`config.mk`:
```
export PLATFORM = asap7
export DESIGN_NAME = pac_move_ctrl_flat
export DESIGN_NICKNAME = d
export VERILOG_FILES = /design/src/rtl/pac_move_ctrl_if.sv /design/src/rtl/pac_move_ctrl.sv /design/src/flat_wrapper.sv
export SDC_FILE = /design/constraint.sdc
export NUM_CORES = 1
export LEC_CHECK = 0
export ABC_AREA = 1
export BUFFER_PORTS_ARGS = -buffer_cell BUFx2_ASAP7_75t_R
export CORE_MARGIN = 3
export CORE_UTILIZATION = 38
export CORNER = TC
export DETAILED_ROUTE_END_ITERATION = 7
export PLACE_DENSITY_LB_ADDON = 0.1
export SLEW_MARGIN = 20
export SYNTH_ARGS = -nofsm -noshare
export SYNTH_HDL_FRONTEND = slang
export SYNTH_SLANG_ARGS = --single-unit
```
`constraint.sdc`:
```
# times in ps, capacitances in fF
create_clock -name clk -period 400 [get_ports clk]
set_input_delay 80 -clock clk [delete_from_list [all_inputs] [get_ports clk]]
set_output_delay 80 -clock clk [all_outputs]
set_load 2 [all_outputs]
```
`src/rtl/pac_move_ctrl_if.sv`:
```
// Maze-map query bus between the movement controller and the wall lookup.
interface pac_move_ctrl_if;
  logic       wall_req;
  logic [9:0] wall_x;
  logic [8:0] wall_y;
  logic       wall_ack;
  logic       wall_hit;

  modport master (output wall_req, wall_x, wall_y, input wall_ack, wall_hit);
  modport slave  (input wall_req, wall_x, wall_y, output wall_ack, wall_hit);
endinterface

```
`src/rtl/pac_move_ctrl.sv`:
```
// Pac-Man sprite movement controller: decodes keypad/PS/2 direction keys,
// and on each frame tick asks the maze map whether the next step is free
// before committing the new sprite position.
module pac_move_ctrl #(
  parameter int STEP        = 2,
  parameter int X_MAX       = 608,
  parameter int Y_MAX       = 448,
  parameter int X_INIT      = 30,
  parameter int Y_INIT      = 146,
  parameter int ACK_TIMEOUT = 15
) (
  input  logic                  clk,
  input  logic                  rst,
  input  logic                  kp_ready_i,
  input  logic [4:0]            kp_code_i,
  input  logic                  ps2_ready_i,
  input  logic [9:0]            ps2_data_i,
  input  logic                  tick_i,
  pac_move_ctrl_if.master       wall,
  output logic [9:0]            pac_x_o,
  output logic [8:0]            pac_y_o,
  output logic [1:0]            dir_o,
  output logic                  moving_o,
  output logic                  pos_upd_o
);

  localparam int CW = (ACK_TIMEOUT > 1) ? $clog2(ACK_TIMEOUT + 1) : 1;
  localparam logic [10:0] STEP11 = 11'(STEP);
  localparam logic [10:0] XMAX11 = 11'(X_MAX);
  localparam logic [10:0] YMAX11 = 11'(Y_MAX);

  typedef enum logic [1:0] {S_IDLE, S_QUERY, S_WAIT, S_COMMIT} state_t;

  state_t        state_q, state_d;
  logic          kp_rdy_q, ps2_rdy_q;
  logic [1:0]    dir_q, dir_d;
  logic          moving_q, moving_d;
  logic [9:0]    pac_x_q, pac_x_d, cand_x_q, cand_x_d;
  logic [8:0]    pac_y_q, pac_y_d, cand_y_q, cand_y_d;
  logic [CW-1:0] wait_cnt_q, wait_cnt_d;

  logic          kp_vld, ps2_vld, key_evt, kp_take;
  logic [1:0]    kp_dir, ps2_dir, key_dir;
  logic [10:0]   x_ext, y_ext, nx, ny;
  logic          unused_break_hi;

  assign unused_break_hi = ps2_data_i[9];

  // Decode both key sources; a valid keypad press outranks a same-cycle PS/2 press.
  always_comb begin
    kp_vld  = 1'b1;
    kp_dir  = 2'd0;
    ps2_vld = 1'b1;
    ps2_dir = 2'd0;
    case (kp_code_i)
      5'h0E:   kp_dir = 2'd0;
      5'h0C:   kp_dir = 2'd1;
      5'h09:   kp_dir = 2'd2;
      5'h11:   kp_dir = 2'd3;
      default: kp_vld = 1'b0;
    endcase
    case (ps2_data_i[7:0])
      8'h74:   ps2_dir = 2'd0;
      8'h6B:   ps2_dir = 2'd1;
      8'h75:   ps2_dir = 2'd2;
      8'h72:   ps2_dir = 2'd3;
      default: ps2_vld = 1'b0;
    endcase
    kp_take = kp_ready_i & ~kp_rdy_q & kp_vld;
    key_evt = kp_take | (ps2_ready_i & ~ps2_rdy_q & ~ps2_data_i[8] & ps2_vld);
    key_dir = kp_take ? kp_dir : ps2_dir;
  end

  // Candidate position one step along the current heading, clamped to the screen.
  always_comb begin
    x_ext = {1'b0, pac_x_q};
    y_ext = {2'b00, pac_y_q};
    nx    = x_ext;
    ny    = y_ext;
    case (dir_q)
      2'd0: nx = (x_ext + STEP11 > XMAX11) ? XMAX11 : x_ext + STEP11;
      2'd1: nx = (x_ext < STEP11) ? 11'd0 : x_ext - STEP11;
      2'd2: ny = (y_ext < STEP11) ? 11'd0 : y_ext - STEP11;
      default: ny = (y_ext + STEP11 > YMAX11) ? YMAX11 : y_ext + STEP11;
    endcase
  end

  // Next-state logic: query/wait/commit sequence, then key events override heading/moving.
  always_comb begin
    state_d    = state_q;
    dir_d      = dir_q;
    moving_d   = moving_q;
    pac_x_d    = pac_x_q;
    pac_y_d    = pac_y_q;
    cand_x_d   = cand_x_q;
    cand_y_d   = cand_y_q;
    wait_cnt_d = wait_cnt_q;
    case (state_q)
      S_IDLE: begin
        if (tick_i && moving_q) state_d = S_QUERY;
      end
      S_QUERY: begin
        if (nx == x_ext && ny == y_ext) begin
          moving_d = 1'b0;
          state_d  = S_IDLE;
        end else begin
          cand_x_d   = nx[9:0];
          cand_y_d   = ny[8:0];
          wait_cnt_d = '0;
          state_d    = S_WAIT;
        end
      end
      S_WAIT: begin
        if (wall.wall_ack) begin
          if (wall.wall_hit) begin
            moving_d = 1'b0;
            state_d  = S_IDLE;
          end else begin
            state_d = S_COMMIT;
          end
        end else if (wait_cnt_q == CW'(ACK_TIMEOUT - 1)) begin
          // No answer from the map: assume blocked rather than walk through a wall.
          moving_d = 1'b0;
          state_d  = S_IDLE;
        end else begin
          wait_cnt_d = wait_cnt_q + 1'b1;
        end
      end
      default: begin
        pac_x_d = cand_x_q;
        pac_y_d = cand_y_q;
        state_d = S_IDLE;
      end
    endcase
    if (key_evt) begin
      dir_d    = key_dir;
      moving_d = 1'b1;
    end
  end

  // State and datapath registers with synchronous active-low reset.
  always_ff @(posedge clk) begin
    if (!rst) begin
      state_q    <= S_IDLE;
      kp_rdy_q   <= 1'b0;
      ps2_rdy_q  <= 1'b0;
      dir_q      <= 2'd0;
      moving_q   <= 1'b0;
      pac_x_q    <= 10'(X_INIT);
      pac_y_q    <= 9'(Y_INIT);
      cand_x_q   <= 10'(X_INIT);
      cand_y_q   <= 9'(Y_INIT);
      wait_cnt_q <= '0;
    end else begin
      state_q    <= state_d;
      kp_rdy_q   <= kp_ready_i;
      ps2_rdy_q  <= ps2_ready_i;
      dir_q      <= dir_d;
      moving_q   <= moving_d;
      pac_x_q    <= pac_x_d;
      pac_y_q    <= pac_y_d;
      cand_x_q   <= cand_x_d;
      cand_y_q   <= cand_y_d;
      wait_cnt_q <= wait_cnt_d;
    end
  end

  assign wall.wall_req = (state_q == S_WAIT);
  assign wall.wall_x   = cand_x_q;
  assign wall.wall_y   = cand_y_q;
  assign pac_x_o       = pac_x_q;
  assign pac_y_o       = pac_y_q;
  assign dir_o         = dir_q;
  assign moving_o      = moving_q;
  assign pos_upd_o     = (state_q == S_COMMIT);

endmodule

```
`src/flat_wrapper.sv`:
```
// flat-port wrapper written by rule: the top's interface ports become plain ports
module pac_move_ctrl_flat 
#(
  parameter int STEP        = 2,
  parameter int X_MAX       = 608,
  parameter int Y_MAX       = 448,
  parameter int X_INIT      = 30,
  parameter int Y_INIT      = 146,
  parameter int ACK_TIMEOUT = 15
)
  (clk, rst, kp_ready_i, kp_code_i, ps2_ready_i, ps2_data_i, tick_i, pac_x_o, pac_y_o, dir_o, moving_o, pos_upd_o, wall_wall_req, wall_wall_x, wall_wall_y, wall_wall_ack, wall_wall_hit);
  pac_move_ctrl_if wall_i ();
  input  logic clk;
  input  logic rst;
  input  logic kp_ready_i;
  input  logic [4:0] kp_code_i;
  input  logic ps2_ready_i;
  input  logic [9:0] ps2_data_i;
  input  logic tick_i;
  output logic [9:0] pac_x_o;
  output logic [8:0] pac_y_o;
  output logic [1:0] dir_o;
  output logic moving_o;
  output logic pos_upd_o;
  output wire logic [$bits(wall_i.wall_req)-1:0] wall_wall_req;
  output wire logic [$bits(wall_i.wall_x)-1:0] wall_wall_x;
  output wire logic [$bits(wall_i.wall_y)-1:0] wall_wall_y;
  input wire logic [$bits(wall_i.wall_ack)-1:0] wall_wall_ack;
  input wire logic [$bits(wall_i.wall_hit)-1:0] wall_wall_hit;
  assign wall_wall_req = wall_i.wall_req;
  assign wall_wall_x = wall_i.wall_x;
  assign wall_wall_y = wall_i.wall_y;
  assign wall_i.wall_ack = wall_wall_ack;
  assign wall_i.wall_hit = wall_wall_hit;
  pac_move_ctrl #(.STEP(STEP), .X_MAX(X_MAX), .Y_MAX(Y_MAX), .X_INIT(X_INIT), .Y_INIT(Y_INIT), .ACK_TIMEOUT(ACK_TIMEOUT)) u_core (.clk(clk), .rst(rst), .kp_ready_i(kp_ready_i), .kp_code_i(kp_code_i), .ps2_ready_i(ps2_ready_i), .ps2_data_i(ps2_data_i), .tick_i(tick_i), .wall(wall_i), .pac_x_o(pac_x_o), .pac_y_o(pac_y_o), .dir_o(dir_o), .moving_o(moving_o), .pos_upd_o(pos_upd_o));
endmodule
```
Word-level counts from Yosys, hierarchy flattened
Cells that the tools add are included.

Bits in registers: 49. Input port bits: 22. Output and inout port bits: 43. Logic and storage cells: 94.

Add/sub/neg operators: 5. $lt $le $gt $ge: 4. Equality and inequality tests: 24. Multiplexer cells: 27. Bitwise operators: 10. Reductions and logical operators: 14.

Operators with widths (number): 11-bit two-way mux (4); 11-bit one-hot mux with 2 select lines (2); 8-bit by 7-bit == test with 1-bit output (second input constant) (4); 2-bit one-hot mux with 3 select lines (3); 5-bit by 4-bit == test with 1-bit output (second input constant) (3); 2-bit two-way mux (6); 4-bit two-way mux (3); 10-bit by 2-bit adder with 11-bit output (second input constant) (1); 11-bit by 10-bit == test with 1-bit output (1); 11-bit by 9-bit == test with 1-bit output (1); 11-bit by 10-bit greater-than comparator with 1-bit output (second input constant) (1); 11-bit by 9-bit greater-than comparator with 1-bit output (second input constant) (1); 10-bit by 2-bit subtractor with 11-bit output (second input constant) (1); 9-bit by 2-bit adder with 10-bit output (second input constant) (1); 10-bit by 2-bit less-than comparator with 1-bit output (second input constant) (1); 9-bit by 2-bit subtractor with 10-bit output (second input constant) (1); 9-bit by 2-bit less-than comparator with 1-bit output (second input constant) (1); 4-bit one-hot mux with 2 select lines (1); 4-bit AND reduction (2); 4-bit OR reduction (2); 1-bit two-way mux (7); 2-bit == test (second input constant) (3); 2-bit != test (second input constant) (3); 3-bit by 1-bit != test with 1-bit output (second input constant) (2); other kinds (18) (29).

Longest topological paths before layout
Gate-level depths: netlist of the first run.

Depth in word-level cells: 9. Depth in mapped cells: 19. Gate-level depth less buffers: 18.

Least setup slack after synthesis of the first run
Ideal clock, no wire load.

Path kind: reg-to-reg. From: register u_core.pac_x_q[1] (netlist: u_core.pac_x_o[1]). To: register u_core.cand_y_q[7] (netlist: u_core.wall.wall_y[7]). Setup time: 18.4 ps. Arrival: 435.8 ps. Required time: 381.6 ps. Slack: -54.2 ps. Cell stages (with the launch flop): 17. Buffers on the path: 1. Period minus slack after synthesis: 454.2 ps. Cell sequence: DFFHQNx1 NOR2x2 NAND3x2 NOR2x2 XOR2x2 NAND3x1 AOI21x1 NAND2x2 NAND2x1 NAND2x1 AOI21x1 NAND3x1 OAI21x1 INVx1 BUFx3 NAND2x1 OA21x2.

Longest elaborated chain between the ends: 8. Elaborated cells on any way between the ends: 11. Those cells by class: add/sub (2); order compare (2); eq/ne (1); mux (3); bitwise (1); reduce/logical (2).

Ends and longest elaborated chain: from (decl) (line pac_move_ctrl.sv:38) `logic [9:0] pac_x_q, pac_x_d, cand_x_q, cand_x_d;`; from (signal assigned) (line pac_move_ctrl.sv:149) `pac_x_q <= 10'(X_INIT);`; from (signal assigned) (line pac_move_ctrl.sv:160) `pac_x_q <= pac_x_d;`; 10-bit by 2-bit adder with 11-bit output (line pac_move_ctrl.sv:81) `2'd0: nx = (x_ext + STEP11 > XMAX11) ? XMAX11 : x_ext + STEP11;`; 11-bit by 10-bit greater-than comparator with 1-bit output (line pac_move_ctrl.sv:81); 11-bit two-way mux (line pac_move_ctrl.sv:81); 11-bit one-hot mux with 2 select lines (line pac_move_ctrl.sv:80) `case (dir_q)`; 11-bit by 10-bit == test with 1-bit output (*) (line pac_move_ctrl.sv:103) `if (nx == x_ext && ny == y_ext) begin`; 1-bit logical AND (*) (line pac_move_ctrl.sv:103); 1-bit inverter (no line) (*); 2-bit AND reduction (no line) (*); to (signal assigned) (line pac_move_ctrl.sv:152) `cand_y_q <= 9'(Y_INIT);`; to (signal assigned) (line pac_move_ctrl.sv:163) `cand_y_q <= cand_y_d;`; to (decl) (line pac_move_ctrl.sv:39) `logic [8:0] pac_y_q, pac_y_d, cand_y_q, cand_y_d;`.

Mark *: on every way between the ends. The rest lies on a longest branch, timed or not. A chain may end at the register's enable or synchronous reset.

Final worst setup path of the first run
From: register u_core.pac_y_q[2] (netlist: u_core.pac_y_o[2]). To: register u_core.wait_cnt_q[0].

Longest elaborated chain between the ends: 8. Elaborated cells on any way between the ends: 11. Those cells by class: add/sub (2); order compare (2); eq/ne (2); mux (3); reduce/logical (2).

Ends and longest elaborated chain: from (decl) (line pac_move_ctrl.sv:39); from (signal assigned) (line pac_move_ctrl.sv:150) `pac_y_q <= 9'(Y_INIT);`; from (signal assigned) (line pac_move_ctrl.sv:161) `pac_y_q <= pac_y_d;`; 9-bit by 2-bit adder with 10-bit output (line pac_move_ctrl.sv:84) `default: ny = (y_ext + STEP11 > YMAX11) ? YMAX11 : y_ext + STEP11;`; 11-bit by 9-bit greater-than comparator with 1-bit output (line pac_move_ctrl.sv:84); 11-bit two-way mux (line pac_move_ctrl.sv:84); 11-bit one-hot mux with 2 select lines (line pac_move_ctrl.sv:80); 11-bit by 9-bit == test with 1-bit output (*) (line pac_move_ctrl.sv:103); 1-bit logical AND (*) (line pac_move_ctrl.sv:103); 2-bit != test (no line) (*); 4-bit AND reduction (no line) (*); to (signal assigned) (line pac_move_ctrl.sv:164) `wait_cnt_q <= wait_cnt_d;`; to (decl) (line pac_move_ctrl.sv:40) `logic [CW-1:0] wait_cnt_q, wait_cnt_d;`.

Marks and branches as above.

==> impl_results.md, run 1 <==
- Library cells used by synthesis: 37
- Gr usage total: 0.05191
- Setup crit end kind: flop
- Final WS setup: -40.65 ps
- Synth Area per Inst: approximately 0.12 um2
- Post-Place Cells: 688
- Yosys warnings: 1
- Leakage: between 80 and 90 nW
- Starting Density: 0.3950
- Area leader, netlist: DFFHQNx1
- Largest net degree at the start of global routing: 29
- Worst Tran Pin Value: 124.3 ps
- RSZ-0062 raised after global routing: true
- WP data required: roughly 450 ps
- Clk sinks: a little under 50
- Maximum clock frequency: between 2000 and 2500 MHz
- Die Wd: ~18 um
- Gpl congestion: approximately 0.55
- Hold-fix buffer count after cts: 0
- Clock Latency Late Sink: 61 ps
- Longest Clk Path Bufs: 2
- Non-Filler Instances: roughly 720
- Clock root buffer master: BUFx4
- Detailed-route via count: 4323
- Fill count: between 800 and 900
- Fraction of registers with async set/reset: 0
- Worst VDD drop: between 1.5 and 2 mV
- Worst path arrival time: 489 ps
- # setup viols final: 25
- Die H: ~18 um
- Inserted Clock Buffers: 5
- Io pins: 65
- Mapped Cells: 460
- Die area: 324.0 um2
- CTS tree: built
- Core footprint: 138.6 um2
- Critical path launch point type: flop
- Nets: 650
- Core Rows: 43
- Clk_skew: around 4 ps
- Final slew viol count: 0
- Via density: 6.046
- Initial DRC Count: 41
- H-tree depth: 2
- Synth cell count leaders: INVx1, DFFHQNx1, NOR2x1
- Yosys top cell area share: 0.2611
- Drt drc: 0
- Worst Hold Class: input port to flop
- #FFs+latches synth: slightly below 50
- Mapped Area: 54.73 um2
- Final worst path period share: 1.102
- Max Cap Viol: 0
- Syn Nets: roughly 480
- Final ANT Viol Nets: 0
- Area delta synth->final: 32.18%
- Most frequent cell after synthesis: INVx1
- Drt first pass iters: 2
- Relative max-transition margin: 0.6116
- Top cells by area, synth: DFFHQNx1, XOR2x2, AOI21x1
- Failing checks: setup timing
- Final WL: 1358 um
- # diodes: 0
- Crit path time final: around 440 ps
- Status: finished, violations left
- Crit Path Max Fanout: 6
- First-pass GRT wire length: around 2100 um
- Total grt overflow: 0
- Wire per inst: ~1.9 um
- Crit Path Category: flop to flop
- Pre-CTS setup slack: -50.05 ps
- Ys flop type: DFFHQNx1
- Port bufs: between 60 and 70
- Share of synthesized area occupied by flip-flops and latches: 0.2611
- Share of layout cells above drive strength 1: 0.4928
- Total Power: roughly 0.34 mW
- Reg clk slew, reported paths: ~29 ps
- Vias in the first global route: around 4200
- Fin util: 0.5222
- Power Density: 4713 nW/um2
- Fin. Hold Viols: 0
- DP Wirelength: approximately 1100 um
power by group:
group	internal, mW	switching [mW]
clock	0.0423	0.0495
combinational	0.0395	0.0446
sequential	0.158	0.00662
total	0.240	0.101
timing repair:
| item | in CTS | in global routing |
|---|---|---|
| pin swaps | 20 | 16 |
| resized for setup | 13 | 2 |
| setup buffers | 10 | 12 |
| endpoints found under the setup margin | 25 | 25 |
area by class of cell:
type | instances | area [um2] | area share
clock buffers | 8 | 0.9477 | 0.01310
repair buffers | 183 | 15.97 | 0.2207
inverters | 82 | 3.835 | 0.05300
multi-input cells | 307 | 34.79 | 0.4809
flip-flops and latches | 49 | 14.30 | 0.1977
well taps | 86 | 2.508 | 0.03466
final timing paths:
path / startpoint / end / slack [ps] / cells past startpoint
max: u_core.pac_y_o[2]$_SDFFE_PN0N_ / u_core.wait_cnt_q[0]$_SDFFE_PN0P_ / -41 / 18
min: ps2_ready_i / u_core.ps2_rdy_q$_SDFF_PN0_ / 36 / 2
max reg2reg: u_core.pac_y_o[2]$_SDFFE_PN0N_ / u_core.wait_cnt_q[0]$_SDFFE_PN0P_ / -41 / 18
min reg2reg: u_core.wall.wall_x[4]$_SDFFE_PN1P_ / u_core.wall.wall_x[4]$_SDFFE_PN1P_ / 51 / 1
per-layer routing:
| layer | routed length (um) | track usage | vias up |
|---|---|---|---|
| M7 | 0 | 0 | - |
| M6 | 0 | 0 | 0 |
| M5 | 32 | 0.01151 | 0 |
| M4 | 155 | 0.03028 | 36 |
| M3 | 648 | 0.1027 | 148 |
| M2 | 522 | 0.1077 | 2328 |
| M1 | - | - | 1811 |
worst max-delay path, stage by stage (launching register included):
cell and delay [ps]:
DFFHQNx1 68, NOR2x2 20, NAND2x2 17, NOR2x2 14, INVx2 13, NOR2x2 15, INVx2 12, NAND2x1 13
OAI21x1 36, OAI21x1 21, XOR2x2 40, NAND2x2 11, AOI21x1 15, NAND3x1 16, OAI21x1 28, BUFx6f 27
NAND2x2 15, XOR2x1 30, NOR2x1 13
cells in the final DEF (no fill, tap or decap), drive strengths merged:
| master | instances |
|---|---|
| AOI22 | 4 |
| AO221 | 1 |
| OR3 | 10 |
| AOI21 | 36 |
| OA211 | 3 |
| NOR3 | 3 |
| NAND2 | 36 |
| DFFHQN | 49 |
| OAI22 | 2 |
| AND3 | 6 |
| AOI211 | 2 |
| AO21 | 29 |
| NOR2 | 48 |
| INV | 82 |
| AO32 | 1 |
| OR2 | 1 |
| BUF | 191 |
| OR5 | 2 |
| AND2 | 12 |
| AND4 | 4 |
| OA21 | 40 |
| XOR2 | 29 |
| OAI21 | 26 |
| NAND3 | 11 |
| OA22 | 1 |
sequential cells by signal, indices dropped and copies added (netlist names):
register / cells
u_core.kp_rdy_q: 1
u_core.wall.wall_y: 9
u_core.pac_x_o: 10
u_core.dir_o: 2
u_core.moving_o: 1
u_core.wait_cnt_q: 4
u_core.ps2_rdy_q: 1
u_core.state_q: 2
u_core.pac_y_o: 9
u_core.wall.wall_x: 10
cells by family after synthesis:
| logic type | share of synthesized area |
|---|---|
| AOI/OAI and AO/OA | 0.2893 |
| and+or+nand+nor | 0.2557 |
| xor gates and xnor gates | 0.08524 |
| DFF | 0.2611 |
| buffers and inverters | 0.1087 |
stage by stage:
step	hold slack, ps	setup TNS [ps]	area, um2
floorplan	49.52	-687.5	54.84
global placement	51.08	-903.6	68.96
detailed placement	52.21	-900.0	68.96
CTS	34.82	-794.1	71.35
global route	32.47	-1208	72.35
finish	36.43	-754.7	72.35
(Power assumes the default switching activity.)
==> run 2: changes to the inputs <==
--- a/config.mk
+++ b/config.mk
@@ -12,6 +12,7 @@
 export CORNER = TC
 export DETAILED_ROUTE_END_ITERATION = 7
 export PLACE_DENSITY_LB_ADDON = 0.1
+export SKIP_LAST_GASP = 1
 export SLEW_MARGIN = 20
 export SYNTH_ARGS = -nofsm -noshare
 export SYNTH_HDL_FRONTEND = slang
==> constraint.sdc (replaced) <==
# times in ps, capacitances in fF
create_clock -name clk -period 425 [get_ports clk]
set_input_delay 85 -clock clk [delete_from_list [all_inputs] [get_ports clk]]
set_output_delay 85 -clock clk [all_outputs]
set_load 2 [all_outputs]
==> impl_results.md, run 2 (synthesis results as in run 1) <==
- Register Area: 14.30 um2 (unchanged)
- Worst setup endpoint: u_core.wait_cnt_q[0]$_SDFFE_PN0P_ (unchanged)
- Final worst path period share: 1.044 (was 1.102)
- Inserted Clock Buffers: 5 (unchanged)
- Reg2Reg Setup Slack: -19 ps (was -41 ps)
- Clock root buffer master: BUFx4 (unchanged)
- Status: finished, violations left (unchanged)
- Core Rows: 43 (unchanged)
- Commonest non-fill, non-tap cells in the layout: BUFx3, INVx1, BUFx2, DFFHQNx1 (was BUFx3, INVx1, BUFx2, DFFHQNx1, OA21x2)
- Placement Cell Area: 67.33 um2 (was 68.96 um2)
- Starting Density: 0.3950 (unchanged)
- Largest net degree at the start of global routing: 20 (was 29)
- Core footprint: 138.6 um2 (unchanged)
- Clk sinks: 49 (unchanged)
- FF-to-FF End: u_core.wait_cnt_q[0]$_SDFFE_PN0P_ (unchanged)
- Crit. Startpoint: u_core.pac_y_o[2]$_SDFFE_PN0N_ (unchanged)
- Setup crit end kind: flop (unchanged)
- Leakage: 84.99 nW (was 88.88 nW)
- Die Wd: 18.00 um (unchanged)
- Crit path time final: 443.7 ps (was 440.7 ps)
- Final ANT Viol Nets: 0 (unchanged)
- Via density: 6.107 (was 6.046)
- Longest Clk Path Bufs: 2 (unchanged)
- Final WS setup: -18.70 ps (was -40.65 ps)
- CTS tree: built (unchanged)
- Critical R2R Launch: u_core.pac_y_o[2]$_SDFFE_PN0N_ (unchanged)
- Worst r2r path cells: 18 (unchanged)
- Multi-input gate area: 34.85 um2 (was 34.79 um2)
- # diodes: 0 (unchanged)
- Die H: 18.00 um (unchanged)
- Worst Tran Pin Value: 161.8 ps (was 124.3 ps)
- Port bufs: 63 (unchanged)
- Relative max-transition margin: 0.4943 (was 0.6116)
- Final WL: 1334 um (was 1358 um)
- Detailed-route via count: 4238 (was 4323)
- Min-delay src: ps2_ready_i (unchanged)
- Final slew viol count: 0 (unchanged)
- Fill count: 805 (was 822)
- Most common cell after layout, fill and taps aside: BUFx3 (unchanged)
- Power Density: 4568 nW/um2 (was 4713 nW/um2)
- Final instance area: 70.61 um2 (was 72.35 um2)
- Max Cap Viol: 0 (unchanged)
- Failing checks: setup timing (unchanged)
- Reg clk slew, reported paths: 29 ps (about the same)
- Crit Path Max Fanout: 5 (was 6)
- WP data required: 473 ps (was 448 ps)
- First-pass GRT wire length: 2070 um (was 2142 um)
- DP Wirelength: 1089 um (was 1124 um)
- Hold-fix buffer count after cts: 0 (unchanged)
- Worst Hold Class: input port to flop (unchanged)
- H-tree depth: 2 (unchanged)
- Worst VDD drop: 1.601 mV (was 1.944 mV)
- Crit Path Category: flop to flop (unchanged)
- Clk_skew: 4.510 ps (was 4.055 ps)
- RSZ-0062 raised after global routing: true (unchanged)
- Vias in the first global route: 4085 (was 4223)
- Share of layout cells above drive strength 1: 0.4737 (was 0.4928)
- Gpl congestion: 0.5322 (was 0.5454)
- Clock Latency Late Sink: 61 ps (about the same)
- Gr usage total: 0.04991 (was 0.05191)
- Maximum clock frequency: 2254 MHz (was 2269 MHz)
- Nets: 629 (was 650)
- Io pins: 65 (unchanged)
- # setup viols final: 24 (was 25)
- Total grt overflow: 0 (unchanged)
- Worst path arrival time: 492 ps (was 489 ps)
- Area delta synth->final: 29.01% (was 32.18%)
- Wire per inst: 1.922 um (was 1.899 um)
- Fin. Hold Viols: 0 (unchanged)
- Hold Worst Slack: 41.43 ps (was 36.43 ps)
- Drt drc: 0 (unchanged)
- Drt first pass iters: 2 (unchanged)
- Critical path launch point type: flop (unchanged)
- Initial DRC Count: 80 (was 41)
- Die area: 324.0 um2 (unchanged)
==> run 2: cell type report <==
class	count	share of cell area
tap	86	0.03552
sequential	49	0.2026
inverter	82	0.05410
timing repair buffer	162	0.2009
multi-input combinational	307	0.4935
clock buffer	8	0.01342
==> run 2: routing by layer <==
| layer | global-route usage | routed length (um) |
|---|---|---|
| M6 | 0 | 0 |
| M4 | 0.03209 | 155 |
| M7 | 0 | 0 |
| M5 | 0.008165 | 23 |
| M3 | 0.09869 | 647 |
| M2 | 0.1034 | 508 |
==> run 2: timing repair <==
item / 4_1_cts / 5_1_grt
gates resized for setup: 6 / 4
pin swaps: 23 / 17
setup buffers: 10 / 9
endpoints found under the setup margin: 24 / 25
==> run 2: worst min-delay path by stage <==
stage	end	slack, ps	cells after the start
finish	u_core.ps2_rdy_q$_SDFF_PN0_	41	2
global route	u_core.kp_rdy_q$_SDFF_PN0_	38	2
CTS	u_core.kp_rdy_q$_SDFF_PN0_	41	2
detailed placement	u_core.wall.wall_x[9]$_SDFFE_PN0P_	52	1
global placement	u_core.wall.wall_x[9]$_SDFFE_PN0P_	51	1
floorplan	u_core.wall.wall_x[9]$_SDFFE_PN0P_	50	1
==> run 2: worst max-delay path: stages (launching register included) <==
cell	delay (ps)
DFFHQNx1	72
NOR2x2	21
NAND2x2	18
NOR2x2	14
INVx2	13
NOR2x2	15
INVx2	15
NAND2x2	11
OAI21x1	32
OAI21x1	20
XOR2x2	41
NAND2x2	11
AOI21x1	15
NAND3x1	17
OAI21x1	26
BUFx3	28
NAND2x2	15
XOR2x1	30
NOR2x1	12
==> run 2: metrics by stage <==
stage	setup slack, ps	total power [mW]	instances	setup TNS (ps)	util
2_1_floorplan	-15.73	0.2147	460	-120.2	-
3_3_place_gp	-20.73	0.2364	668	-269.5	0.4860
3_5_place_dp	-24.22	0.2370	668	-356.6	0.4860
4_1_cts	-20.24	0.3228	686	-287.6	0.5025
5_1_grt	-36.78	0.3335	694	-735.8	0.5096
6_report	-18.70	0.3226	694	-269.2	0.5096
==> run 2: report_power, final <==
part / switching [mW] / leakage, nW / internal, mW / total [mW]
Clock: 0.0477 / 1.18 / 0.0399 / 0.0876
Sequential: 0.00617 / 10.7 / 0.149 / 0.155
Combinational: 0.0419 / 73.1 / 0.0378 / 0.0798
Total: 0.0958 / 85.0 / 0.227 / 0.323
==> run 3: changes to the inputs <==
--- a/config.mk
+++ b/config.mk
@@ -5,14 +5,12 @@
 export SDC_FILE = /design/constraint.sdc
 export NUM_CORES = 1
 export LEC_CHECK = 0
-export ABC_AREA = 1
 export BUFFER_PORTS_ARGS = -buffer_cell BUFx2_ASAP7_75t_R
 export CORE_MARGIN = 3
 export CORE_UTILIZATION = 38
 export CORNER = TC
 export DETAILED_ROUTE_END_ITERATION = 7
 export PLACE_DENSITY_LB_ADDON = 0.1
-export SKIP_LAST_GASP = 1
 export SLEW_MARGIN = 20
 export SYNTH_ARGS = -nofsm -noshare
 export SYNTH_HDL_FRONTEND = slang
==> impl_results.md, run 3 <==
- Wire per inst: 2.389 um (was 1.922 um)
- First-pass GRT wire length: 2406 um (was 2070 um)
- Post-cts sizing count: 0 (was 6)
- Commonest non-fill, non-tap cells in the layout: INVx1, BUFx2, DFFHQNx1, BUFx3, OA211x2 (was BUFx3, INVx1, BUFx2, DFFHQNx1)
- DP Wirelength: 1245 um (was 1089 um)
- Final WS setup: 7.720 ps (was -18.70 ps)
- H-tree depth: 2 (unchanged)
- Fin. Hold Viols: 0 (unchanged)
- Drt drc: 0 (unchanged)
- Status: finished, final reports clean (was finished, violations left)
- Die Wd: 18.25 um (was 18.00 um)
- Power Density: 4155 nW/um2 (was 4568 nW/um2)
- Maximum clock frequency: 2396 MHz (was 2254 MHz)
- WL M3: 720 um (was 647 um)
- Area delta synth->final: 18.46% (was 29.01%)
- Library cells used by synthesis: 39 (was 37)
- Drt first pass iters: 4 (was 2)
- Pre-CTS setup slack: 9.594 ps (was -24.22 ps)
- Final WL: 1591 um (was 1334 um)
- Syn Nets: 510 (was 482)
- Port bufs: 63 (unchanged)
- FF-to-FF End: u_core.wall.wall_x[2]$_SDFFE_PN1P_ (was u_core.wait_cnt_q[0]$_SDFFE_PN0P_)
- Yosys warnings: 1 (unchanged)
- Total grt overflow: 0 (unchanged)
- # setup viols final: 0 (was 24)
- Most common cell after layout, fill and taps aside: INVx1 (was BUFx3)
- Hold-fix buffer count after cts: 0 (unchanged)
- Share of layout cells above drive strength 1: 0.4377 (was 0.4737)
- Initial DRC Count: 128 (was 80)
- Hold-critical path depth: 2 (unchanged)
- Longest Clk Path Bufs: 2 (unchanged)
- Reg2Reg Setup Slack: 8 ps (was -19 ps)
- Gr usage total: 0.05550 (was 0.04991)
- Inserted Clock Buffers: 5 (unchanged)
- Multi-input gate area: 36.65 um2 (was 34.85 um2)
- CTS tree: built (unchanged)
- Top cells by area, synth: DFFHQNx1, OA211x2, NAND2x1 (was DFFHQNx1, XOR2x2, AOI21x1)
- Min-delay src: kp_ready_i (was ps2_ready_i)
- Fill count: 802 (was 805)
- Worst Tran Pin Value: 124.0 ps (was 161.8 ps)
- Core Rows: 44 (was 43)
- Clock Latency Late Sink: 62 ps (was 61 ps)
- Relative max-transition margin: 0.6126 (was 0.4943)
- Crit Path Max Fanout: 19 (was 5)
- Synth cell count leaders: INVx1, DFFHQNx1, OA211x2 (was INVx1, DFFHQNx1, NOR2x1)
- Area leader, netlist: DFFHQNx1 (unchanged)
- Detailed-route via count: 4859 (was 4238)
- Hold worst-path end: u_core.kp_rdy_q$_SDFF_PN0_ (was u_core.ps2_rdy_q$_SDFF_PN0_)
- Leakage: 76.65 nW (was 84.99 nW)
- Die area: 333.1 um2 (was 324.0 um2)
- Final slew viol count: 0 (unchanged)
- Nets: 599 (was 629)
- Ys flop type: DFFHQNx1 (unchanged)
- RSZ-0062 raised after global routing: true (unchanged)
- Final worst path period share: 0.9818 (was 1.044)
- Core footprint: 145.0 um2 (was 138.6 um2)
- Yosys top cell area share: 0.2505 (was 0.2611)
- Via density: 7.296 (was 6.107)
- Worst Hold Class: input port to flop (unchanged)
- Top sig layer: M5 (unchanged)
- Synth Area per Inst: 0.1169 um2 (was 0.1190 um2)
- Vias in the first global route: 4433 (was 4085)
- Critical path launch point type: flop (unchanged)
- Worst VDD drop: 1.645 mV (was 1.601 mV)
- Register Area: 14.29 um2 (was 14.30 um2)
- Wl on M2: 642 um (was 508 um)
- Clk_skew: 4.891 ps (was 4.510 ps)
- Most frequent cell after synthesis: INVx1 (unchanged)
- Critical R2R Launch: u_core.pac_x_o[3]$_SDFFE_PN1N_ (was u_core.pac_y_o[2]$_SDFFE_PN0N_)
- Hold Worst Slack: 41.38 ps (was 41.43 ps)
- # diodes: 0 (unchanged)
- WP data required: 474 ps (was 473 ps)
- Starting Density: 0.3934 (was 0.3950)
- Crit path time final: 417.3 ps (was 443.7 ps)
- Worst r2r path cells: 9 (was 18)
- Share of synthesized area occupied by flip-flops and latches: 0.2505 (was 0.2611)
- Largest net degree at the start of global routing: 29 (was 20)
- Gpl congestion: 0.5444 (was 0.5322)
- Clk sinks: 49 (unchanged)
- Worst path arrival time: 466 ps (was 492 ps)
- Setup_tns: 0 ps (was -269.2 ps)
- M4 WL: 196 um (was 155 um)
- Mapped Area: 57.04 um2 (was 54.73 um2)
- Crit Path Category: flop to flop (unchanged)
- Setup crit end kind: flop (unchanged)
- Fraction of registers with async set/reset: 0 (unchanged)
- Reg clk slew, reported paths: 32 ps (was 29 ps)
- Final ANT Viol Nets: 0 (unchanged)
- Clock root buffer master: BUFx4 (unchanged)
- Io pins: 65 (unchanged)
- #FFs+latches synth: 49 (unchanged)
- Die H: 18.25 um (was 18.00 um)
- Max Cap Viol: 0 (unchanged)
- Mapped Cells: 488 (was 460)
==> run 3: cell count changes after synthesis, moves of 8 or more <==
cell	delta
OA211x2	+43
XOR2x2	-26
AOI21x1	-22
NOR2x1	-21
AND3x1	+20
AND2x2	+16
OA21x2	-16
BUFx2	+12
OAI21x1	-12
NAND3x1	-8
OR2x2	+8
==> run 3: critical path, cell delays in order (launching register included) <==
cell and delay [ps]:
DFFHQNx1 65, AND5x2 46, AND5x2 51, OR2x6 32
OA222x2 41, XNOR2x2 37, OR5x1 49, BUFx6f 28
OA211x2 37, AOI21x1 13
==> run 3: layout make-up <==
| type | count | share of cell area |
|---|---|---|
| Multi-Input combinational cell | 334 | 0.5425 |
| Sequential cell | 49 | 0.2115 |
| Timing Repair Buffer | 116 | 0.1418 |
| Inverter | 71 | 0.04618 |
| Tap cell | 88 | 0.03798 |
| Clock buffer | 8 | 0.02007 |
==> run 3: worst max-delay path by stage <==
| stage | slack, ps | end | cells past startpoint | start |
|---|---|---|---|---|
| 2_1_floorplan | -6 | u_core.wall.wall_x[1]$_SDFFE_PN1P_ | 12 | u_core.pac_y_o[4]$_SDFFE_PN1N_ |
| 3_3_place_gp | 12 | u_core.wall.wall_x[2]$_SDFFE_PN1P_ | 10 | u_core.pac_x_o[3]$_SDFFE_PN1N_ |
| 3_5_place_dp | 10 | u_core.wall.wall_y[4]$_SDFFE_PN1P_ | 10 | u_core.pac_x_o[1]$_SDFFE_PN1N_ |
| 4_1_cts | 7 | u_core.wall.wall_y[4]$_SDFFE_PN1P_ | 10 | u_core.pac_x_o[1]$_SDFFE_PN1N_ |
| 5_1_grt | -3 | u_core.wall.wall_x[2]$_SDFFE_PN1P_ | 10 | u_core.pac_x_o[3]$_SDFFE_PN1N_ |
| 6_report | 8 | u_core.wall.wall_x[2]$_SDFFE_PN1P_ | 9 | u_core.pac_x_o[3]$_SDFFE_PN1N_ |
==> run 3: what timing repair did <==
action | 4_1_cts | 5_1_grt
hold endpoints to repair | 0 | 0
setup buffers | 0 | 8
setup endpoints to repair | 0 | 11
==> run 3: per-layer routing <==
| layer | vias to the layer above | GRT usage |
|---|---|---|
| M7 | - | 0 |
| M6 | 0 | 0 |
| M5 | 0 | 0.01014 |
| M4 | 34 | 0.03049 |
| M3 | 285 | 0.1039 |
| M2 | 2637 | 0.1247 |
| M1 | 1903 | - |
==> run 3: cells by family (layout without fill, tap and decap cells) <==
group / after synthesis / after routing / synth area share
xor gates and xnor gates: 9 / 9 / 0.02531
buffers and inverters: 105 / 195 / 0.1084
DFF: 49 / 49 / 0.2505
AOI/OAI and AO/OA: 165 / 165 / 0.3487
and+or+nand+nor: 160 / 160 / 0.2671
==> run 3: stage by stage <==
step                      utilization  std cells  total power, mW  cell area [um2]
final                          0.4660        666           0.2807            67.56
after global routing           0.4660        666           0.2876            67.56
after CTS                      0.4612        658           0.2814            66.86
after detailed placement       0.4518        650           0.1721            65.51
after global placement         0.4518        650           0.1719            65.51
after floorplan                     -        488           0.1636            57.24
==> run 3: where the power goes <==
part	internal (mW)	switching (mW)
sequential	0.137	0.00140
combinational	0.0128	0.0148
clock	0.0644	0.0498
